The PDK used here is IHP SG13G2 with a modified .lib file: the timing, capacitance and power values were changed, while the .lef, .gds and wire RC files are unchanged. All results below are for the modified .lib, and differ from what the original PDK gives.

<file path="config.mk">
export PLATFORM = ihp-sg13g2
export DESIGN_NAME = rrp_arbiter_n_flat
export DESIGN_NICKNAME = d
export VERILOG_FILES = /design/src/rtl/rrp_arbiter_n_if.sv /design/src/rtl/rrp_arbiter_n.sv /design/src/flat_wrapper.sv
export SDC_FILE = /design/constraint.sdc
export NUM_CORES = 1
export LEC_CHECK = 0
export ABC_AREA = 1
export BUFFER_PORTS_ARGS = -buffer_cell sg13g2_buf_2
export CORE_MARGIN = 22
export CORE_UTILIZATION = 46
export DETAILED_ROUTE_END_ITERATION = 12
export LIB_FILES = /design/modified/sg13g2_stdcell_typ_1p20V_25C.lib
export PLACE_DENSITY_LB_ADDON = 0.3
export SKIP_LAST_GASP = 1
export SLEW_MARGIN = 20
export SYNTH_ARGS = -nofsm -noshare
export SYNTH_HDL_FRONTEND = slang
export SYNTH_SLANG_ARGS = --single-unit
</file>
<file path="constraint.sdc">
create_clock -name BUS_CLK -period 1 [get_ports BUS_CLK]
set_input_delay 0 -clock BUS_CLK [delete_from_list [all_inputs] [get_ports BUS_CLK]]
set_output_delay 0 -clock BUS_CLK [all_outputs]
set_load 0.01 [all_outputs]
</file>
<file path="src/rtl/rrp_arbiter_n_if.sv">
// Source-side and sink-side signals of the round-robin stream arbiter, bundled with
// modports for the arbiter (slave) and the sources/sink driving it (master).
interface rrp_arbiter_n_if #(
  parameter int unsigned WIDTH      = 4,
  parameter int unsigned DATA_WIDTH = 32
);
  localparam int unsigned CH_BITS = (WIDTH > 1) ? $clog2(WIDTH) : 1;

  logic [WIDTH-1:0]            ENABLE;
  logic [WIDTH-1:0]            WRITE_REQ;
  logic [WIDTH-1:0]            HOLD_REQ;
  logic [WIDTH*DATA_WIDTH-1:0] DATA_IN;
  logic [WIDTH-1:0]            READ_GRANT;
  logic                        READY_OUT;
  logic                        WRITE_OUT;
  logic [DATA_WIDTH-1:0]       DATA_OUT;
  logic [CH_BITS-1:0]          GRANT_ID;
  logic                        BUSY;

  modport master (
    output ENABLE, WRITE_REQ, HOLD_REQ, DATA_IN, READY_OUT,
    input  READ_GRANT, WRITE_OUT, DATA_OUT, GRANT_ID, BUSY
  );

  modport slave (
    input  ENABLE, WRITE_REQ, HOLD_REQ, DATA_IN, READY_OUT,
    output READ_GRANT, WRITE_OUT, DATA_OUT, GRANT_ID, BUSY
  );
endinterface

</file>
<file path="src/rtl/rrp_arbiter_n.sv">
// N-channel burst round-robin arbiter merging FWFT sources into one registered stream.
// Optional ARB_CHANNEL_TAG_EN: overwrite the top CH_BITS of each loaded word with the source id.
module rrp_arbiter_n #(
  parameter int unsigned WIDTH      = 4,
  parameter int unsigned DATA_WIDTH = 32,
  parameter int unsigned MAX_BURST  = 16
) (
  input logic           BUS_CLK,
  input logic           BUS_RST_B,
  rrp_arbiter_n_if.slave bus
);
  localparam int unsigned CH_BITS = (WIDTH > 1) ? $clog2(WIDTH) : 1;
  localparam int unsigned BC_BITS = (MAX_BURST > 0) ? $clog2(MAX_BURST + 1) : 1;
  localparam int unsigned SUM_BITS = CH_BITS + 1;

  typedef enum logic [0:0] {StIdle, StSend} state_e;

  state_e                state_q;
  logic [CH_BITS-1:0]    ptr_q;
  logic [CH_BITS-1:0]    cur_q;
  logic [BC_BITS-1:0]    burst_cnt_q;
  logic                  write_out_q;
  logic [DATA_WIDTH-1:0] data_out_q;

  logic [WIDTH-1:0]      elig;
  logic [WIDTH-1:0]      hold_elig;
  logic [2*WIDTH-1:0]    elig_dbl;
  logic [WIDTH-1:0]      elig_rot;
  logic                  out_free;

  assign elig      = bus.ENABLE & bus.WRITE_REQ;
  assign hold_elig = elig & bus.HOLD_REQ;
  assign out_free  = ~write_out_q | bus.READY_OUT;
  // Rotate so that bit 0 of elig_rot corresponds to channel ptr_q.
  assign elig_dbl  = {elig, elig};
  assign elig_rot  = elig_dbl[ptr_q +: WIDTH];

  // Arbitration: lowest holding channel first, otherwise first eligible at/after ptr.
  logic                win_valid;
  logic [CH_BITS-1:0]  win_id;
  logic [CH_BITS-1:0]  hold_id;
  logic [CH_BITS-1:0]  rr_id;
  logic [SUM_BITS-1:0] rr_sum;

  always_comb begin
    hold_id = '0;
    for (int i = WIDTH - 1; i >= 0; i--) begin
      if (hold_elig[i]) hold_id = CH_BITS'(i);
    end
  end

  always_comb begin
    rr_sum = '0;
    rr_id  = '0;
    for (int k = WIDTH - 1; k >= 0; k--) begin
      if (elig_rot[k]) begin
        rr_sum = {1'b0, ptr_q} + SUM_BITS'(k);
        if (rr_sum >= SUM_BITS'(WIDTH)) rr_sum = rr_sum - SUM_BITS'(WIDTH);
        rr_id = rr_sum[CH_BITS-1:0];
      end
    end
  end

  always_comb begin
    win_valid = |elig;
    win_id    = (|hold_elig) ? hold_id : rr_id;
  end

  // Current-channel view while a grant is held.
  logic cur_en;
  logic cur_req;
  logic cur_hold;
  logic grant_v;

  assign cur_en   = bus.ENABLE[cur_q];
  assign cur_req  = bus.WRITE_REQ[cur_q];
  assign cur_hold = bus.HOLD_REQ[cur_q];
  assign grant_v  = (state_q == StSend) & cur_en & cur_req & out_free;

  logic [WIDTH-1:0] read_grant;

  always_comb begin
    read_grant = '0;
    if (grant_v) read_grant[cur_q] = 1'b1;
  end

  // Word selection for the output register.
  logic [DATA_WIDTH-1:0] sel_data;
  logic [DATA_WIDTH-1:0] load_word;

  always_comb begin
    sel_data = '0;
    for (int i = 0; i < WIDTH; i++) begin
      if (cur_q == CH_BITS'(i)) sel_data = bus.DATA_IN[i*DATA_WIDTH +: DATA_WIDTH];
    end
  end

`ifdef ARB_CHANNEL_TAG_EN
  always_comb begin
    load_word = sel_data;
    load_word[DATA_WIDTH-1 -: CH_BITS] = cur_q;
  end
`else
  assign load_word = sel_data;
`endif

  // Burst accounting and exit decision.
  logic                 burst_hit;
  logic [BC_BITS-1:0]   burst_inc;
  logic                 exit_send;
  logic [CH_BITS-1:0]   next_ptr;

  // Counter saturates so a long held grant can never wrap back under the limit.
  assign burst_inc = (burst_cnt_q == '1) ? burst_cnt_q : burst_cnt_q + BC_BITS'(1);
  assign burst_hit = (MAX_BURST != 0) && ((32'(burst_cnt_q) + 32'd1) >= MAX_BURST);
  assign exit_send = ~cur_en
                   | (~cur_hold & ~cur_req)
                   | (~cur_hold & grant_v & burst_hit);
  assign next_ptr  = (cur_q == CH_BITS'(WIDTH - 1)) ? '0 : cur_q + CH_BITS'(1);

  always_ff @(posedge BUS_CLK or negedge BUS_RST_B) begin
    if (!BUS_RST_B) begin
      state_q     <= StIdle;
      ptr_q       <= '0;
      cur_q       <= '0;
      burst_cnt_q <= '0;
      write_out_q <= 1'b0;
      data_out_q  <= '0;
    end else begin
      // A load and a downstream accept in the same cycle keep WRITE_OUT high.
      if (grant_v) begin
        data_out_q  <= load_word;
        write_out_q <= 1'b1;
      end else if (bus.READY_OUT) begin
        write_out_q <= 1'b0;
      end

      case (state_q)
        StIdle: begin
          if (win_valid) begin
            cur_q       <= win_id;
            burst_cnt_q <= '0;
            state_q     <= StSend;
          end
        end
        StSend: begin
          if (grant_v) burst_cnt_q <= burst_inc;
          if (exit_send) begin
            state_q <= StIdle;
            ptr_q   <= next_ptr;
          end
        end
        default: state_q <= StIdle;
      endcase
    end
  end

  assign bus.READ_GRANT = read_grant;
  assign bus.WRITE_OUT  = write_out_q;
  assign bus.DATA_OUT   = data_out_q;
  assign bus.GRANT_ID   = cur_q;
  assign bus.BUSY       = (state_q == StSend);

`ifndef SYNTHESIS
  a_grant_onehot: assert property (@(posedge BUS_CLK) disable iff (!BUS_RST_B)
    $onehot0(bus.READ_GRANT));
  a_grant_needs_req: assert property (@(posedge BUS_CLK) disable iff (!BUS_RST_B)
    (bus.READ_GRANT & ~bus.WRITE_REQ) == '0);
`endif

endmodule

</file>
<file path="src/flat_wrapper.sv">
// flat-port wrapper written by rule: the top's interface ports become plain ports
module rrp_arbiter_n_flat 
#(
  parameter int unsigned WIDTH      = 4,
  parameter int unsigned DATA_WIDTH = 32,
  parameter int unsigned MAX_BURST  = 16
)
  (BUS_CLK, BUS_RST_B, bus_ENABLE, bus_WRITE_REQ, bus_HOLD_REQ, bus_DATA_IN, bus_READY_OUT, bus_READ_GRANT, bus_WRITE_OUT, bus_DATA_OUT, bus_GRANT_ID, bus_BUSY);
  rrp_arbiter_n_if #(.WIDTH(WIDTH), .DATA_WIDTH(DATA_WIDTH)) bus_i ();
  input logic BUS_CLK;
  input logic BUS_RST_B;
  input wire logic [$bits(bus_i.ENABLE)-1:0] bus_ENABLE;
  input wire logic [$bits(bus_i.WRITE_REQ)-1:0] bus_WRITE_REQ;
  input wire logic [$bits(bus_i.HOLD_REQ)-1:0] bus_HOLD_REQ;
  input wire logic [$bits(bus_i.DATA_IN)-1:0] bus_DATA_IN;
  input wire logic [$bits(bus_i.READY_OUT)-1:0] bus_READY_OUT;
  output wire logic [$bits(bus_i.READ_GRANT)-1:0] bus_READ_GRANT;
  output wire logic [$bits(bus_i.WRITE_OUT)-1:0] bus_WRITE_OUT;
  output wire logic [$bits(bus_i.DATA_OUT)-1:0] bus_DATA_OUT;
  output wire logic [$bits(bus_i.GRANT_ID)-1:0] bus_GRANT_ID;
  output wire logic [$bits(bus_i.BUSY)-1:0] bus_BUSY;
  assign bus_i.ENABLE = bus_ENABLE;
  assign bus_i.WRITE_REQ = bus_WRITE_REQ;
  assign bus_i.HOLD_REQ = bus_HOLD_REQ;
  assign bus_i.DATA_IN = bus_DATA_IN;
  assign bus_i.READY_OUT = bus_READY_OUT;
  assign bus_READ_GRANT = bus_i.READ_GRANT;
  assign bus_WRITE_OUT = bus_i.WRITE_OUT;
  assign bus_DATA_OUT = bus_i.DATA_OUT;
  assign bus_GRANT_ID = bus_i.GRANT_ID;
  assign bus_BUSY = bus_i.BUSY;
  rrp_arbiter_n #(.WIDTH(WIDTH), .DATA_WIDTH(DATA_WIDTH), .MAX_BURST(MAX_BURST)) u_core (.BUS_CLK(BUS_CLK), .BUS_RST_B(BUS_RST_B), .bus(bus_i));
endmodule
</file>
<file path="ihp-sg13g2_excerpts/config.mk">
# Some lines of ihp-sg13g2/config.mk
# A value set with ?= is a default, which the design's own settings replace.
export DONT_USE_CELLS += \
sg13g2_lgcp_1 \
sg13g2_sighold \
sg13g2_slgcp_1 \
sg13g2_dfrbp_2
export CORE_MARGIN ?= 17.5
export PLACE_DENSITY ?= 0.65
export MIN_ROUTING_LAYER    ?= Metal2
export MAX_ROUTING_LAYER    ?= Metal5
</file>
<file path="ihp-sg13g2_excerpts/tech.lef">
# Some lines of ihp-sg13g2/lef/sg13g2_tech.lef
LAYER Metal1
  TYPE ROUTING ;
  DIRECTION HORIZONTAL ;
  PITCH 0.42 ;
  WIDTH 0.16 ;
END Metal1
LAYER Metal2
  TYPE ROUTING ;
  DIRECTION VERTICAL ;
  PITCH 0.48 ;
  WIDTH 0.20 ;
END Metal2
LAYER Metal3
  TYPE ROUTING ;
  DIRECTION HORIZONTAL ;
  PITCH 0.42 ;
  WIDTH 0.20 ;
END Metal3
LAYER Metal4
  TYPE ROUTING ;
  DIRECTION VERTICAL ;
  PITCH 0.48 ;
  WIDTH 0.20 ;
END Metal4
LAYER Metal5
  TYPE ROUTING ;
  DIRECTION HORIZONTAL ;
  PITCH 0.42 ;
  WIDTH 0.20 ;
END Metal5
# Some lines of ihp-sg13g2/lef/sg13g2_stdcell.lef
SITE CoreSite
  CLASS CORE ;
  SIZE 0.48 BY 3.78 ;
END CoreSite
</file>
<file path="ihp-sg13g2_excerpts/setRC.tcl">
# Some lines of ihp-sg13g2/setRC.tcl
# kohm/um and pF/um, for estimates until the routed wires are extracted.
set_layer_rc -layer Metal2 -resistance 2.53519E-03 -capacitance 1.69121E-04
set_layer_rc -layer Metal3 -resistance 1.54329E-03 -capacitance 1.82832E-04
set_layer_rc -layer Metal4 -resistance 6.31424E-04 -capacitance 1.66454E-04
set_layer_rc -layer Metal5 -resistance 6.84051E-04 -capacitance 8.57431E-05
set_wire_rc -signal -resistance 2.07259E-03 -capacitance 1.73072E-04
set_wire_rc -clock -resistance 2.48603E-03 -capacitance 1.44812E-04
</file>
<file path="ihp-sg13g2_excerpts/modified/cells.lib">
/* Modified .lib (not the original IHP SG13G2 values) */
/* Excerpt of the modified library that the flow read. It holds, for a selection of cell families,
   the type with the most total area after synthesis of the first run. It also covers part of the
   worst setup path after synthesis of the first run. Delay tables are given for some arcs of that
   path, cut to the rows and columns near its slews and loads. The other tables are samples, cut to
   their first index points. Other cells, attributes and tables are omitted. */
/* /design/modified/sg13g2_stdcell_typ_1p20V_25C.lib (modified) */
library (sg13g2_stdcell_typ_1p20V_25C) {
  delay_model : table_lookup;
  capacitive_load_unit (1,pf);
  leakage_power_unit : "1pW";
  time_unit : "1ns";
  voltage_unit : "1V";
  nom_voltage : 1.2;
  power_lut_template (POWER_7x7ds1) {
    variable_1 : input_transition_time;
    variable_2 : total_output_net_capacitance;
  }
  lu_table_template (TIMING_DELAY_7x7ds1) {
    variable_1 : input_net_transition;
    variable_2 : total_output_net_capacitance;
  }
  power_lut_template (passive_POWER_7x1ds1) {
    variable_1 : input_transition_time;
  }
  cell (sg13g2_a21oi_1) {
    area : 9.072;
    pin (Y) {
      direction : "output";
      function : "!((A1*A2)+B1)";
      timing () {
        related_pin : "A1";
        timing_sense : negative_unate;
        timing_type : combinational;
        cell_fall (TIMING_DELAY_7x7ds1) {
          index_1 ("0.0186, 0.0966, 0.174");
          index_2 ("0.001, 0.0234");
          values ( \
            "0.0296154, 0.100708", \
            "0.0514745, 0.132215", \
            "0.0651497, 0.159927" \
          );
        }
      }
    }
    pin (A1) {
      direction : "input";
      capacitance : 0.00349615;
    }
    pin (A2) {
      direction : "input";
      capacitance : 0.00353741;
    }
    pin (B1) {
      direction : "input";
      capacitance : 0.00333882;
    }
  }
  cell (sg13g2_a22oi_1) {
    area : 10.8486;
    cell_leakage_power : 186.079;
    pin (Y) {
      direction : "output";
      function : "!((A1*A2)+(B1*B2))";
      internal_power () {
        related_pin : "B2";
        rise_power (POWER_7x7ds1) {
          index_1 ("0.0186, 0.0966, 0.174");
          index_2 ("0.001, 0.0234, 0.039");
          values ( \
            "0.00318318, 0.00348376, 0.00346925", \
            "0.00285743, 0.00320561, 0.00327993", \
            "0.0029219, 0.00318173, 0.00317123" \
          );
        }
      }
    }
    pin (A1) {
      direction : "input";
      capacitance : 0.00360019;
    }
    pin (A2) {
      direction : "input";
      capacitance : 0.003591;
    }
    pin (B1) {
      direction : "input";
      capacitance : 0.00352393;
    }
    pin (B2) {
      direction : "input";
      capacitance : 0.00349785;
    }
  }
  cell (sg13g2_and2_1) {
    area : 9.072;
    cell_leakage_power : 339.897;
    pin (X) {
      direction : "output";
      function : "(A*B)";
      timing () {
        related_pin : "A";
        timing_sense : positive_unate;
        timing_type : combinational;
        cell_rise (TIMING_DELAY_7x7ds1) {
          index_1 ("0.0186, 0.0966, 0.174");
          index_2 ("0.001, 0.0234, 0.039");
          values ( \
            "0.0636456, 0.129679, 0.171634", \
            "0.0945477, 0.161515, 0.203397", \
            "0.114827, 0.182587, 0.224686" \
          );
        }
      }
    }
    pin (A) {
      direction : "input";
      capacitance : 0.00205947;
    }
    pin (B) {
      direction : "input";
      capacitance : 0.00205426;
    }
  }
  cell (sg13g2_buf_1) {
    area : 7.2576;
    cell_leakage_power : 239.388;
    pin (X) {
      direction : "output";
      function : "A";
    }
    pin (A) {
      direction : "input";
      capacitance : 0.00233129;
    }
  }
  cell (sg13g2_buf_4) {
    area : 14.5152;
    pin (X) {
      direction : "output";
      function : "A";
      timing () {
        related_pin : "A";
        timing_sense : positive_unate;
        timing_type : combinational;
        cell_rise (TIMING_DELAY_7x7ds1) {
          index_1 ("0.0186, 0.0966");
          index_2 ("0.001, 0.0936");
          values ( \
            "0.0680282, 0.140613", \
            "0.10806, 0.18178" \
          );
        }
      }
    }
    pin (A) {
      direction : "input";
      capacitance : 0.00381321;
    }
  }
  cell (sg13g2_dfrbpq_1) {
    area : 48.9888;
    cell_leakage_power : 913.824;
    pin (Q) {
      direction : "output";
      function : "IQ";
      timing () {
        related_pin : "CLK";
        timing_sense : non_unate;
        timing_type : rising_edge;
        cell_rise (TIMING_DELAY_7x7ds1) {
          index_1 ("0.0186, 0.0966");
          index_2 ("0.0234, 0.039");
          values ( \
            "0.13958, 0.166869", \
            "0.163612, 0.190974" \
          );
        }
      }
    }
    pin (CLK) {
      direction : "input";
      capacitance : 0.00268659;
      internal_power () {
        rise_power (passive_POWER_7x1ds1) {
          index_1 ("0.0186, 0.0966");
          values ( \
            "0.00740136, 0.00714254" \
          );
        }
      }
    }
    pin (D) {
      direction : "input";
      capacitance : 0.00137703;
    }
    pin (RESET_B) {
      direction : "input";
      capacitance : 0.00493406;
    }
    ff (IQ,IQN) {
      clear : "RESET_B'";
      clocked_on : "CLK";
      next_state : "D";
    }
  }
  cell (sg13g2_inv_1) {
    area : 5.4432;
    cell_leakage_power : 89.4645;
    pin (Y) {
      direction : "output";
      function : "!(A)";
      timing () {
        related_pin : "A";
        timing_sense : negative_unate;
        timing_type : combinational;
        cell_rise (TIMING_DELAY_7x7ds1) {
          index_1 ("0.0186, 0.0966, 0.174");
          index_2 ("0.001, 0.0234, 0.039");
          values ( \
            "0.013984, 0.0577299, 0.0871332", \
            "0.0270867, 0.0866177, 0.117193", \
            "0.0336323, 0.1095, 0.143641" \
          );
        }
      }
    }
    pin (A) {
      direction : "input";
      capacitance : 0.00344094;
    }
  }
  cell (sg13g2_nand2_1) {
    area : 7.2576;
    cell_leakage_power : 125.118;
    pin (Y) {
      direction : "output";
      function : "!(A*B)";
      timing () {
        related_pin : "B";
        timing_sense : negative_unate;
        timing_type : combinational;
        cell_fall (TIMING_DELAY_7x7ds1) {
          index_1 ("0.0186, 0.0966, 0.174");
          index_2 ("0.001, 0.0234, 0.039");
          values ( \
            "0.0301524, 0.110231, 0.164999", \
            "0.0513372, 0.141952, 0.197394", \
            "0.0636152, 0.168869, 0.227042" \
          );
        }
      }
    }
    pin (A) {
      direction : "input";
      capacitance : 0.00323224;
    }
    pin (B) {
      direction : "input";
      capacitance : 0.00333549;
    }
  }
  cell (sg13g2_nor2_1) {
    area : 7.2576;
    cell_leakage_power : 121.898;
    pin (Y) {
      direction : "output";
      function : "!(A+B)";
      internal_power () {
        related_pin : "B";
        rise_power (POWER_7x7ds1) {
          index_1 ("0.0186, 0.0966, 0.174");
          index_2 ("0.001, 0.0234");
          values ( \
            "0.00186792, 0.00221729", \
            "0.00179816, 0.00200548", \
            "0.00192702, 0.00198698" \
          );
        }
      }
    }
    pin (A) {
      direction : "input";
      capacitance : 0.00328393;
    }
    pin (B) {
      direction : "input";
      capacitance : 0.00315258;
    }
  }
  cell (sg13g2_nor3_1) {
    area : 9.072;
    pin (Y) {
      direction : "output";
      function : "!(A+B+C)";
      timing () {
        related_pin : "C";
        timing_sense : negative_unate;
        timing_type : combinational;
        cell_fall (TIMING_DELAY_7x7ds1) {
          index_1 ("0.0186, 0.0966, 0.174");
          index_2 ("0.001, 0.0234");
          values ( \
            "0.0174208, 0.0535141", \
            "0.0346191, 0.0871934", \
            "0.0436615, 0.112265" \
          );
        }
      }
    }
    pin (A) {
      direction : "input";
      capacitance : 0.00325186;
    }
    pin (B) {
      direction : "input";
      capacitance : 0.00326404;
    }
    pin (C) {
      direction : "input";
      capacitance : 0.00313066;
    }
  }
  cell (sg13g2_o21ai_1) {
    area : 9.072;
    cell_leakage_power : 234.284;
    pin (Y) {
      direction : "output";
      function : "!((A1+A2)*B1)";
      timing () {
        related_pin : "A2";
        timing_sense : negative_unate;
        timing_type : combinational;
        cell_rise (TIMING_DELAY_7x7ds1) {
          index_1 ("0.0186, 0.0966");
          index_2 ("0.001, 0.0234");
          values ( \
            "0.0497112, 0.183909", \
            "0.0747128, 0.214193" \
          );
        }
      }
    }
    pin (A1) {
      direction : "input";
      capacitance : 0.00316926;
    }
    pin (A2) {
      direction : "input";
      capacitance : 0.00314016;
    }
    pin (B1) {
      direction : "input";
      capacitance : 0.00301705;
    }
  }
  cell (sg13g2_or2_1) {
    area : 9.072;
    cell_leakage_power : 255.067;
    pin (X) {
      direction : "output";
      function : "(A+B)";
      timing () {
        related_pin : "B";
        timing_sense : positive_unate;
        timing_type : combinational;
        cell_fall (TIMING_DELAY_7x7ds1) {
          index_1 ("0.0186, 0.0966");
          index_2 ("0.001, 0.0234, 0.039");
          values ( \
            "0.0541903, 0.0950009, 0.11759", \
            "0.0743255, 0.115681, 0.138475" \
          );
        }
      }
    }
    pin (A) {
      direction : "input";
      capacitance : 0.001975;
    }
    pin (B) {
      direction : "input";
      capacitance : 0.0018377;
    }
  }
  cell (sg13g2_xor2_1) {
    area : 14.5152;
    cell_leakage_power : 349.304;
    pin (X) {
      direction : "output";
      function : "(A^B)";
      timing () {
        related_pin : "A";
        timing_sense : non_unate;
        timing_type : combinational;
        cell_rise (TIMING_DELAY_7x7ds1) {
          index_1 ("0.0186, 0.0966");
          index_2 ("0.001, 0.0234");
          values ( \
            "0.0575517, 0.186854", \
            "0.0855928, 0.219292" \
          );
        }
      }
    }
    pin (A) {
      direction : "input";
      capacitance : 0.00453876;
    }
    pin (B) {
      direction : "input";
      capacitance : 0.00405713;
    }
  }
}
</file>
(results with the modified .lib)
# --- Yosys cells after proc, flatten, opt, wreduce, memory -nomap -nowiden ---
# Index checks and enable logic that the tools add are counted.
totals:
  regBits: 43
  output_inout_bits: 40
op_classes:
  n_addsub: 10
  n_lt_le_gt_ge: 7
  n_eq_ne: 7
  n_shift: 1
  n_mux: 36
  n_bitwise: 16
  reduce_logical: 8
op_table:
  columns: ["cell", "count"]
  rows:
  - ["$mux 32", 4]
  - ["$ge 32x5->1 const B", 1]
  - ["$mux 2", 14]
  - ["$mux 5", 3]
  - ["$pmux 5 s2", 1]
  - ["$ge 3x3->1 const B", 3]
  - ["$and 4x4->4", 2]
  - ["$mux 1", 8]
  - ["$reduce_or 4->1", 2]
  - ["$shiftx 8x3->4", 1]
  - ["$sub 2x1->2 const B", 4]
  - ["$add 2x2->3 const B", 2]
  - ["$add 5x1->6 const B", 1]
  - ["$and 1x1->1", 6]
  - ["$bmux 1 s2", 3]
  - ["$add 5x1->5 const B", 1]
  - ["$eq 5x5->1 const B", 1]
  - ["$not 1->1", 5]
  - ["$eq 2x2->1 const B", 2]
  - ["$mux 4", 1]
  - ["$ne 2x2->1 const B", 2]
  - ["$reduce_and 2->1", 2]
  - ["$add 2x1->3 const B", 1]
  - ["$ge 2x3->1 const B", 1]
  - ["12 further kinds", 14]

# --- Logic depth before layout (Yosys ltp) ---
# Gate-level depths: netlist of the first run.
logic_depth:
  ltp_word: 10
  mapped_depth: 14
  ltp_nobuf: 13

# --- Worst setup path after synthesis of the first run ---
# OpenSTA, ideal clock, no wires.
synth_timing:
  path_type: "register to register"
  startpoint: "reg u_core.cur_q[0], in the netlist u_core.bus.GRANT_ID[0]"
  endpoint: "reg u_core.data_out_q[0], in the netlist u_core.bus.DATA_OUT[0]"
  setup_ns: 0.076
  arrival_time_ns: 0.751
  required_time_ns: 0.924
  path_slack_ns: 0.174
  path_stages_with_launch: 9
  period_less_slack_ns: 0.826
  cell_sequence: "dfrbpq_1 > nand2_1 > o21ai_1 > nor3_1 > or2_1 > nor2_2 > buf_4 > buf_4 > a21oi_1"
synth_between:
  elab_chain_cells: 5
synth_lines:
  columns: ["item", "line", "rtl"]
  rows:
  - ["start: declaration", "rrp_arbiter_n.sv:20", "logic [CH_BITS-1:0] cur_q;"]
  - ["start signal: assignment", "rrp_arbiter_n.sv:141", "cur_q <= win_id;"]
  - ["$bmux 1 s2 / $logic_not 2->1 (equally long branches)", "rrp_arbiter_n.sv:75, rrp_arbiter_n.sv:94", null]
  - ["$mux 1 (implied by the code) / $mux 32 (equally long branches)", "rrp_arbiter_n.sv:75, rrp_arbiter_n.sv:94", null]
  - ["$and 1x1->1 / $mux 32 (equally long branches) (3 in a row)", "rrp_arbiter_n.sv:78, rrp_arbiter_n.sv:94", null]
  - ["end signal: assignment", "rrp_arbiter_n.sv:132", "data_out_q <= load_word;"]
  - ["end: declaration", "rrp_arbiter_n.sv:23", "logic [DATA_WIDTH-1:0] data_out_q;"]
# Several ways; a longest one is shown, not always the timed one. The select of a mux whose other input is x is not followed.
# A chain may end at the register's enable or synchronous reset.

# --- Final worst setup path of the first run ---
layout_timing:
  startpoint: "reg u_core.cur_q[1], in the netlist u_core.bus.GRANT_ID[1]"
  endpoint: "out bus_READ_GRANT[1]"
layout_between:
  elab_chain_cells: 6
layout_lines:
  columns: ["item", "line", "rtl"]
  rows:
  - ["$bmux 1 s2", "rrp_arbiter_n.sv:75", "assign cur_en = bus.ENABLE[cur_q];"]
  - ["$mux 1 (implied by the code)", "rrp_arbiter_n.sv:75", null]
  - ["$and 1x1->1 (3 in a row)", "rrp_arbiter_n.sv:78", "assign grant_v = (state_q == StSend) & cur_en & cur_req & out_free;"]
  - ["$mux 4 *", "rrp_arbiter_n.sv:84", "if (grant_v) read_grant[cur_q] = 1'b1;"]
  - ["end: declaration", "flat_wrapper.sv:17", "output wire logic [$bits(bus_i.READ_GRANT)-1:0] bus_READ_GRANT;"]
# Every way passes the cells marked *; elsewhere a longest branch is shown, timed or not. The select of a mux whose other input is x is not followed.

# --- The excerpt's cells in the synthesized netlist of the first run ---
synth_cells_by_type:
  columns: ["lib_cell", "count", "area_um2"]
  rows:
  - ["dfrbpq_1", 43, 2106.5]
  - ["a22oi_1", 65, 705.2]
  - ["nor2_1", 87, 631.4]
  - ["a21oi_1", 40, 362.9]
  - ["and2_1", 32, 290.3]
  - ["nand2_1", 28, 203.2]
  - ["inv_1", 31, 168.7]
  - ["nor3_1", 14, 127.0]
  - ["buf_1", 15, 108.9]
  - ["buf_4", 4, 58.1]
  - ["o21ai_1", 3, 27.2]
  - ["xor2_1", 1, 14.5]
  - ["or2_1", 1, 9.1]
  - ["other types (8)", 22, 225.0]
  - ["all cells", 386, 5037.9]

# --- Cell delays on the worst setup path before layout of the first run ---
# OpenSTA, ideal clock, no wires.
synth_path_start:
  path_type: "register to register"
  launch_clock_arrival_ns: 0.0000
synth_path_arcs:
  columns: ["lib_cell", "pins", "edge_in_out", "input_slew_ns", "load_cap_pF", "cell_delay_ns", "out_arrival_ns"]
  rows:
  - ["dfrbpq_1", "CLK -> Q", "rise -> rise", 0.0000, 0.0297, 0.1449, 0.1449]
  - ["nand2_1", "B -> Y", "rise -> fall", 0.0809, 0.0127, 0.0934, 0.2383]
  - ["o21ai_1", "A2 -> Y", "fall -> rise", 0.0751, 0.0032, 0.0815, 0.3198]
  - ["nor3_1", "C -> Y", "rise -> fall", 0.0649, 0.0051, 0.0360, 0.3558]
  - ["or2_1", "B -> X", "fall -> fall", 0.0260, 0.0059, 0.0650, 0.4209]
  - ["nor2_2", "B -> Y", "fall -> rise", 0.0229, 0.0154, 0.0558, 0.4767]
  - ["buf_4", "A -> X", "rise -> rise", 0.0597, 0.0408, 0.1206, 0.5972]
  - ["buf_4", "A -> X", "rise -> rise", 0.0557, 0.0346, 0.1136, 0.7109]
  - ["a21oi_1", "A1 -> Y", "rise -> fall", 0.0501, 0.0014, 0.0397, 0.7506]
synth_capture:
  arrival_time_ns: 0.7506
  required_time_ns: 0.9244
  path_slack_ns: 0.1737

(results with the modified .lib)
==> impl_metrics.json, run 1 <==
{
  "status": "finished clean",
  "dp.cells": 589,
  "finalMaxSlewViolations": 0,
  "fmax_ghz": 1.026,
  "fillers": 561,
  "tightestPinTransition_ns": 0.2317,
  "cts.sinks": 43,
  "p_comb_share_pct": 57.1,
  "antenna_found_initial": 0,
  "antenna_left": 0,
  "drive_above_1_share_pct": 38.21,
  "fp.dieH_um": 148.7,
  "grt_use_total_pct": 9.645,
  "synthesis.area_um2": 5040,
  "drc_errors": 0,
  "yosys_warnings": 1,
  "rsz0062_at_grt": "yes",
  "syn_avg_cell_area_um2": 13.06,
  "required_ns": 1.00,
  "grt_max_degree": 9,
  "max_stage_delay_ns": 0.14,
  "nets": 755,
  "synth_top_area_share_pct": 41.81,
  "cts_root_buf": "buf_4",
  "relSlewSlack_pct": 90.76,
  "drt_wl_total_mm": 16.19,
  "p_sw_mw": 3.296,
  "timing.critical_path.slowest_stage_cell": "dfrbpq_2",
  "regArea_um2": 2110,
  "final-hold-violation-count": 0,
  "antenna_cells": 0,
  "switching_share_pct": 40.37,
  "worstPathMaxFanout": 5,
  "dp.final_hpwl_mm": 13.77,
  "synth.most_common_cell": "nor2_1",
  "setup_viol": 0,
  "vias_per_cell": 5.600,
  "min_period_over_period_pct": 97.44,
  "die_w_um": 148.7,
  "ys_ff_latch": 43,
  "synth_nets": 529,
  "synth-main-ff-cell": "dfrbpq_1",
  "rows": 27,
  "ys_types": 21,
  "p_clk_share_pct": 10.1,
  "cp-end-kind": "output pin",
  "hold_ws_ns": 0.01366,
  "tap_cells": 0,
  "clockBufferDepth": 2,
  "drv_cap": 0,
  "clk_pin_slew_ns": 0.04,
  "internal-power_mw": 4.868,
  "p_total_mw": 8.165,
  "clk_latency_ns": 0.22,
  "crit_chain": "nor2_2 -> nand2_2 -> o21ai_1 -> nor3_2 -> or2_1 -> nor2_2 -> buf_2 -> inv_4 -> nor2_1 -> buf_2",
  "period_needed_ns": 0.9744,
  "start_kind": "flop",
  "drt-initial-drc-count": 189,
  "seq_area_frac_synth_pct": 41.81,
  "syn_inst": 386,
  "numPortBuffers": 182,
  "drv_fanout": 0,
  "core_area_um2": 10630,
  "powerDensity_nw_per_um2": 1122,
  "cp.buffers_inverters": 3,
  "finalWeightedCongestion": 0.6055,
  "io_pins": 183,
  "ir_worst_vdd_mv": 11.88,
  "dieArea_um2": 22100,
  "wire_per_inst_um": 26.33,
  "critPathTopFamily": "simple AND/OR/NAND/NOR gates",
  "finalNonFillerCells": 615,
  "route.metal3.wl_mm": 6.974,
  "power_frac_seq_pct": 32.8,
  "vias": 3444,
  "multi_input_area_um2": 2598,
  "htreeDepth": 3,
  "skew_ns": 0.005160,
  "grt_pass1_vias": 3563,
  "initial_core_util_pct": 47.41,
  "cts_tree": "built",
  "grt_overflow": 0,
  "hp-class": "in -> reg",
  "criticalPathCategory": "reg -> out",
  "wl_metal2_mm": 8.800,
  "cp.arrival_ns": 0.97,
  "grt_first_pass_wirelength_mm": 23.81,
  "p_leak_nw": 464.8,
  "drt_pass1_iterations": 4,
  "fin_setup_tns_ns": 0,
  "syn_to_final_growth_pct": 44.38,
  "yosysTopAreaCell": "dfrbpq_1",
  "metal4_length_um": 416,
  "yosys-top-cells-count": "nor2_1, a22oi_1, dfrbpq_1",
  "synth_area_leaders": "dfrbpq_1, a22oi_1, nor2_1",
  "cts_buffers": 9
}
==> area by class of cell <==
class	count	area share, %
inverters	31	2.418
repair buffers	236	30.47
clock buffers	14	2.418
multi-input cells	291	35.70
flip-flops and latches	43	29.00
==> path summary, 6_finish.rpt <==
path                                         startpoint                 endpoint  slack (ns)  depth (start not counted)
max in group asynchronous                     BUS_RST_B   u_core.bus.DATA_OUT[3]        0.34                          4
min in group asynchronous                     BUS_RST_B          u_core.bus.BUSY        0.33                          2
worst min-delay path                    bus_DATA_IN[77]  u_core.bus.DATA_OUT[13]        0.01                          4
worst max register to register   u_core.bus.GRANT_ID[1]  u_core.bus.DATA_OUT[24]        0.04                         11
worst max-delay path             u_core.bus.GRANT_ID[1]        bus_READ_GRANT[1]        0.03                         10
worst min register to register  u_core.bus.DATA_OUT[31]  u_core.bus.DATA_OUT[31]        0.20                          2
==> power by group through the flow <==
stage / Clock, mW / Sequential, mW / Combinational [mW]
4_1_cts: 0.843 / 2.68 / 4.49
6_report: 0.822 / 2.68 / 4.66
5_1_grt: 0.900 / 2.75 / 5.15
2_1_floorplan: 0 / 2.73 / 2.58
3_3_place_gp: 0 / 2.67 / 4.28
3_5_place_dp: 0 / 2.69 / 4.41
==> layout by cell type, fill, tap and decap left out, types with 2 or more instances in the layout <==
master         Yosys  layout
a22oi_1           65      65
nand2_2            0       3
nor2_1            87      86
nand2_1           28      25
buf_8              1       6
buf_4              4      13
and2_1            32      32
nand2b_1           2       2
dlygate4sd3_1      0       2
buf_1             15      26
nor2b_1           13      13
inv_1             31      29
dfrbpq_2           0       2
a21oi_1           40      40
buf_2              1     203
dfrbpq_1          43      41
nor3_1            14      13
nor2_2             2       3
o21ai_1            3       3
==> worst min-delay path, cell delays in order <==
cell and delay [ns]:
buf_2 0.05, a22oi_1 0.03, and2_1 0.06, a21oi_1 0.05
==> repair_timing <==
action,CTS,global route
endpoints found under the hold margin,6,0
pin swaps,2,5
hold buffers,2,0
gates resized for setup,5,18
setup buffers,6,5
setup endpoints to repair,7,31
==> flip-flops by register name, summed over array words and instances, names as in the netlist <==
register,count
u_core.bus.DATA_OUT,32
u_core.ptr_q,2
u_core.burst_cnt_q,5
u_core.bus.BUSY,1
u_core.bus.GRANT_ID,2
u_core.bus.WRITE_OUT,1
==> cell families after synthesis <==
| family | after synthesis | synth area share [%] |
|---|---|---|
| compound gates | 109 | 22.03 |
| xor+xnor | 1 | 0.2881 |
| simple gates | 181 | 28.56 |
| buf+inv | 52 | 7.311 |
| flops | 43 | 41.81 |
==> layer usage <==
layer | GRT usage (%) | up-vias | share of wire, %
Metal3 | 14.72 | 82 | 43
Metal2 | 25.15 | 1556 | 54
Metal1 | - | 1806 | -
Metal4 | 0 | 0 | 2.6
Metal5 | 0 | - | 0
==> stage by stage <==
stage / utilization (%) / area, µm² / worst slack [ns]
6_report: 68.46 / 7278 / 0.02556
5_1_grt: 68.46 / 7278 / -0.05178
4_1_cts: 67.45 / 7171 / 0.01579
3_5_place_dp: 64.89 / 6898 / -0.003181
3_3_place_gp: 64.89 / 6898 / 0.07654
2_1_floorplan: - / 5040 / 0.1737
(Power assumes the default switching activity.)
==> run 2, diff against run 1 <==
ABC_AREA = not set   (was 1)
(results with the modified .lib)
==> run 2 against run 1 <==
- the flow now finishes with violations (negative setup slack)
- die area fell by 1.5%
- cell area down 1.8%
- first-iteration DRC count decreased by 14%
- wire length fell by 10%
- largest power group unchanged
- maximum frequency decreased by 3.5%
- combinational power fell by 15%
- sequential share of layout area grew 0.52 points
- highest routed layer unchanged
- non-clock buffer count fell by 13
- sequential power about the same
- register-to-register slack worse by 0.05 ns
- core utilization decreased by 0.59 points
==> impl_metrics.json, run 2 <==
{
  "yosys_warnings": 1,
  "cp.arrival_ns": 1.15,
  "relSlewSlack_pct": 88.75,
  "period_needed_ns": 1.010,
  "critPathTopFamily": "buffers and inverters",
  "htreeDepth": 3,
  "pre_cts_slack_ns": 0.001459,
  "syn_avg_cell_area_um2": 24.30,
  "synth_area_leaders": "dfrbpq_1, mux4_1, mux2_1",
  "grt_pass1_vias": 2729,
  "cp.buffers_inverters": 3,
  "fp.dieH_um": 147.6,
  "rsz0062_at_grt": "yes",
  "initial_core_util_pct": 46.84,
  "skew_ns": 0.003306,
  "final-hold-violation-count": 0,
  "synth.most_common_cell": "dfrbpq_1",
  "ir_worst_vdd_mv": 11.17,
  "grt_max_degree": 9,
  "die_w_um": 147.6,
  "drv_cap": 0,
  "p_leak_nw": 486.8,
  "vias_per_cell": 6.092,
  "cts_tree": "built",
  "placed_area_um2": 6657,
  "synth_nets": 346,
  "cts_root_buf": "buf_4",
  "start_kind": "flop",
  "syn_inst": 203,
  "powerDensity_nw_per_um2": 1035,
  "grt_first_pass_wirelength_mm": 20.72,
  "antenna_cells": 0,
  "setup_viol": 5,
  "dieArea_um2": 21770,
  "crit_chain": "mux4_1 -> nand4_1 -> buf_2 -> buf_8 -> buf_16 -> mux2_1",
  "clk_pin_slew_ns": 0.04,
  "wire_per_inst_um": 34.28,
  "ys_types": 24,
  "seq_area_frac_synth_pct": 42.70,
  "yosysTopAreaCell": "dfrbpq_1",
  "drive_above_1_share_pct": 51.29,
  "drc_errors": 0,
  "antenna_found_initial": 0,
  "fmax_ghz": 0.9904,
  "drt-initial-drc-count": 162,
  "yosys-top-cells-count": "dfrbpq_1, mux4_1, mux2_1",
  "finalMaxSlewViolations": 0,
  "min_period_over_period_pct": 101.0,
  "dp.final_hpwl_mm": 12.37,
  "antenna_left": 0,
  "core_area_um2": 10530,
  "ys_ff_latch": 43,
  "max_stage_delay_ns": 0.19,
  "drt_pass1_iterations": 4,
  "io_pins": 183,
  "clk_latency_ns": 0.21,
  "finalWeightedCongestion": 0.6436,
  "criticalPathCategory": "reg -> reg",
  "fin_area_um2": 7149,
  "setup_ws_ns": -0.009706,
  "tightestPinTransition_ns": 0.2820,
  "dp.cells": 398,
  "failed_checks": "negative setup slack",
  "tap_cells": 0,
  "clockBufferDepth": 2,
  "synth-main-ff-cell": "dfrbpq_1",
  "cts_buffers": 9,
  "required_ns": 1.14,
  "syn_to_final_growth_pct": 44.91,
  "numPortBuffers": 182,
  "final_cell_mix": "buf_2, dfrbpq_1, mux4_1",
  "drv_fanout": 0,
  "hold_ws_ns": 0.02850,
  "largest_reg_flops": 32,
  "worstPathMaxFanout": 8,
  "finalNonFillerCells": 425,
  "timing.critical_path.slowest_stage_cell": "mux4_1",
  "vias": 2589,
  "status": "complete, but fails checks",
  "rows": 27,
  "grt_use_total_pct": 8.835,
  "synth_top_area_share_pct": 42.70,
  "nets": 565,
  "cts.sinks": 43,
  "synthesis.area_um2": 4933,
  "grt_overflow": 0,
  "hp-class": "in -> reg",
  "final_common_cell": "buf_2",
  "drt_wl_total_mm": 14.57,
  "cp-end-kind": "flop"
}
-- run 2: cell count changes after synthesis, moves of 7 or more --
| cell | change |
|---|---|
| nor2_1 | -86 |
| nor2b_1 | -12 |
| nor3_1 | -7 |
| mux2_1 | +34 |
| a21oi_1 | -35 |
| o21ai_1 | +13 |
| mux4_1 | +35 |
| a22oi_1 | -62 |
| nand2_1 | -19 |
| buf_1 | -11 |
| and2_1 | -28 |
| inv_1 | -24 |
-- run 2: final cells by class --
| cell class | instances | area [µm²] |
|---|---|---|
| Sequential cell | 43 | 2110 |
| Multi-Input combinational cell | 138 | 2649 |
| Inverter | 7 | 38.10 |
| Timing Repair Buffer | 223 | 2175 |
| Fill cell | 487 | 3384 |
| Clock buffer | 14 | 176.0 |
-- run 2: per-stage QoR --
stage	power [mW]	TNS [ns]	utilization [%]
2_1_floorplan	4.978	0	-
3_3_place_gp	6.187	0	63.20
3_5_place_dp	6.280	0	63.20
4_1_cts	7.120	-0.1129	65.60
5_1_grt	7.814	-1.137	67.87
6_report	7.397	-0.02482	67.87
-- run 2: final timing paths --
kind | depth (start not counted) | slack [ns] | endpoint | start
worst max register to register | 6 | -0.01 | u_core.bus.DATA_OUT[12] | u_core.bus.GRANT_ID[0]
worst max-delay path | 6 | -0.01 | u_core.bus.DATA_OUT[12] | u_core.bus.GRANT_ID[0]
worst min-delay path | 4 | 0.03 | u_core.bus.GRANT_ID[0] | bus_HOLD_REQ[3]
min in group asynchronous | 2 | 0.31 | u_core.bus.DATA_OUT[20] | BUS_RST_B
max in group asynchronous | 4 | 0.35 | u_core.bus.DATA_OUT[4] | BUS_RST_B
worst min register to register | 2 | 0.22 | u_core.burst_cnt_q[4] | u_core.burst_cnt_q[4]
-- run 2: power breakdown --
| part | internal, mW | switching, mW |
|---|---|---|
| clock network | 0.425 | 0.366 |
| logic | 2.26 | 1.68 |
| registers | 2.31 | 0.357 |
-- run 2: repair_timing --
item	in CTS	in global routing
hold buffers	3	0
setup buffers	1	9
endpoints found under the setup margin	9	34
hold endpoints to repair	4	0
pin swaps	1	3
gates resized for setup	5	19
-- run 2: kinds of logic after synthesis --
group           share of synthesized area, %
mux                                    39.54
flops                                  42.70
simple gates                           6.951
compound gates                         6.177
buf+inv                                4.340
xor+xnor                              0.2942
-- run 2: metal layers --
metal	part of all wire [%]	wire, µm	vias to the layer above	GRT usage (%)
Metal3	43	6242	75	13.85
Metal5	0	0	-	0
Metal4	2.5	360	0	0
Metal2	55	7966	1199	22.55
Metal1	-	-	1315	-
-- run 2: tightest hold or removal path, stage by stage --
cell      delay (ns)
buf_2           0.07
o21ai_1         0.06
nand2b_1        0.04
a221oi_1        0.04
==> run 3, diff against run 2 <==
BUFFER_PORTS_ARGS = -buffer_cell sg13g2_buf_1   (was -buffer_cell sg13g2_buf_2)
(results with the modified .lib)
==> run 3 against run 2 <==
- the run still ends with negative setup slack unresolved
- maximum frequency increased by 0.69%
- clock power rose by 0.5%
- setup slack better by 0.0069 ns
- via count fell by 3.2%
- non-clock buffer count up 4
- power down 4.8%
- die area unchanged
- combinational power decreased by 8.6%
- critical endpoint is now bus_READ_GRANT[0]
- highest routed layer unchanged
==> impl_metrics.json, run 3 (same netlist as run 2, synthesis figures left out) <==
{
  "failed_checks": "negative setup slack",
  "worstPathMaxFanout": 8,
  "largest_reg_flops": 32,
  "initial_core_util_pct": 46.84,
  "syn_to_final_growth_pct": 37.04,
  "cp.arrival_ns": 1.00,
  "min_path_cells": 4,
  "antenna_cells": 0,
  "drv_cap": 0,
  "antenna_found_initial": 0,
  "skew_ns": 0.004162,
  "grt_overflow": 0,
  "setup_viol": 1,
  "drv_fanout": 0,
  "die_w_um": 147.6,
  "final_cell_mix": "buf_1, dfrbpq_1, mux4_1",
  "rows": 27,
  "cts_root_buf": "buf_4",
  "finalMaxSlewViolations": 0,
  "powerDensity_nw_per_um2": 1042,
  "dp.final_hpwl_mm": 12.13,
  "grt_first_pass_wirelength_mm": 20.63,
  "worst_r2r_startpoint": "u_core.bus.GRANT_ID[1]",
  "drive_above_1_share_pct": 8.625,
  "grt_use_total_pct": 8.849,
  "vias_per_cell": 5.841,
  "numPortBuffers": 182,
  "setup_ws_ns": -0.002818,
  "criticalPathCategory": "reg -> out",
  "tap_cells": 0,
  "placed_area_um2": 6390,
  "r2r_setup_slack_ns": 0.01,
  "cts.sinks": 43,
  "hold_start": "bus_HOLD_REQ[3]",
  "clockBufferDepth": 2,
  "min_period_over_period_pct": 100.3,
  "r2r_end": "u_core.bus.DATA_OUT[26]",
  "fin_area_um2": 6760,
  "max_stage_delay_ns": 0.18,
  "critPathTopFamily": "buffers and inverters",
  "drt_wl_total_mm": 14.02,
  "period_needed_ns": 1.003,
  "hold_ws_ns": 0.02898,
  "p_leak_nw": 488.6,
  "wire_per_inst_um": 32.68,
  "whs_endpoint": "u_core.bus.GRANT_ID[0]",
  "critPathLaunch": "u_core.bus.GRANT_ID[1]",
  "tightestPinTransition_ns": 0.2442,
  "grt_max_degree": 9,
  "finalWeightedCongestion": 0.6588,
  "relSlewSlack_pct": 90.26,
  "cts_tree": "built",
  "metal4_length_um": 395,
  "clk_pin_slew_ns": 0.04,
  "htreeDepth": 3,
  "antenna_left": 0,
  "wl_metal2_mm": 7.614,
  "route.metal3.wl_mm": 6.008,
  "drc_errors": 0,
  "required_ns": 1.00,
  "fp.dieH_um": 147.6,
  "crit_chain": "mux4_1 -> nand4_1 -> buf_4 -> buf_16 -> nor3_1 -> buf_2",
  "fmax_ghz": 0.9972,
  "finalNonFillerCells": 429,
  "timing.critical_path.slowest_stage_cell": "mux4_1",
  "pre_cts_slack_ns": 0.04475,
  "core_area_um2": 10530,
  "rsz0062_at_grt": "yes",
  "cp-end-kind": "output pin",
  "grt_pass1_vias": 2795,
  "start_kind": "flop",
  "rr_worst_depth": 6,
  "drt-initial-drc-count": 119,
  "dp.cells": 405,
  "io_pins": 183,
  "ir_worst_vdd_mv": 9.259,
  "status": "complete, but fails checks",
  "cts_buffers": 9,
  "cp.buffers_inverters": 3,
  "final-hold-violation-count": 0,
  "vias": 2506,
  "nets": 569,
  "fin_setup_tns_ns": -0.002818,
  "final_common_cell": "buf_1",
  "drt_pass1_iterations": 4,
  "clk_latency_ns": 0.22,
  "dieArea_um2": 21770,
  "hp-class": "in -> reg"
}
[run 3: routing by layer]
layer	GRT usage (%)	share of wire [%]
Metal2	22.72	54
Metal3	13.64	43
Metal4	0.1710	2.8
Metal5	0	0
[run 3: through the flow]
stage | total power [mW] | utilization, %
floorplan | 4.978 | -
global placement | 6.052 | 60.67
detailed placement | 6.135 | 60.67
CTS | 7.038 | 63.58
global route | 7.499 | 64.19
finish | 7.045 | 64.19
[run 3: final cells by class]
| type | instances | area, µm² |
|---|---|---|
| Fill cell | 536 | 3772 |
| Clock buffer | 14 | 176.0 |
| Inverter | 7 | 38.10 |
| Sequential cell | 43 | 2110 |
| Timing Repair Buffer | 227 | 1809 |
| Multi-Input combinational cell | 138 | 2627 |
[run 3: worst register-to-register path, stage delays in order, from the launching register on]
cell and delay [ns]:
dfrbpq_2 0.13, mux4_1 0.18, nand4_1 0.13, buf_4 0.11, buf_2 0.12, buf_1 0.12, mux2_1 0.12
[run 3: how the worst max path moves through the flow]
stage | endpoint | cells past startpoint | slack (ns)
after CTS | bus_READ_GRANT[0] | 6 | -0.01
after global routing | bus_READ_GRANT[0] | 6 | -0.08
after detailed placement | u_core.bus.DATA_OUT[31] | 5 | 0.04
after floorplan | u_core.bus.DATA_OUT[10] | 4 | 0.06
final | bus_READ_GRANT[0] | 6 | -0.003
after global placement | u_core.bus.DATA_OUT[12] | 5 | 0.08
[run 3: report_power, final]
group	switching (mW)	internal, mW	total [mW]
Sequential	0.345	2.31	2.65
Clock	0.371	0.425	0.796
Combinational	1.61	1.98	3.60
Total	2.33	4.72	7.05
[run 3: repair_timing]
action,in CTS,in global routing
hold buffers,3,0
setup endpoints to repair,4,21
setup buffers,4,3
endpoints found under the hold margin,6,0
resized for setup,13,4
pin swaps,1,0
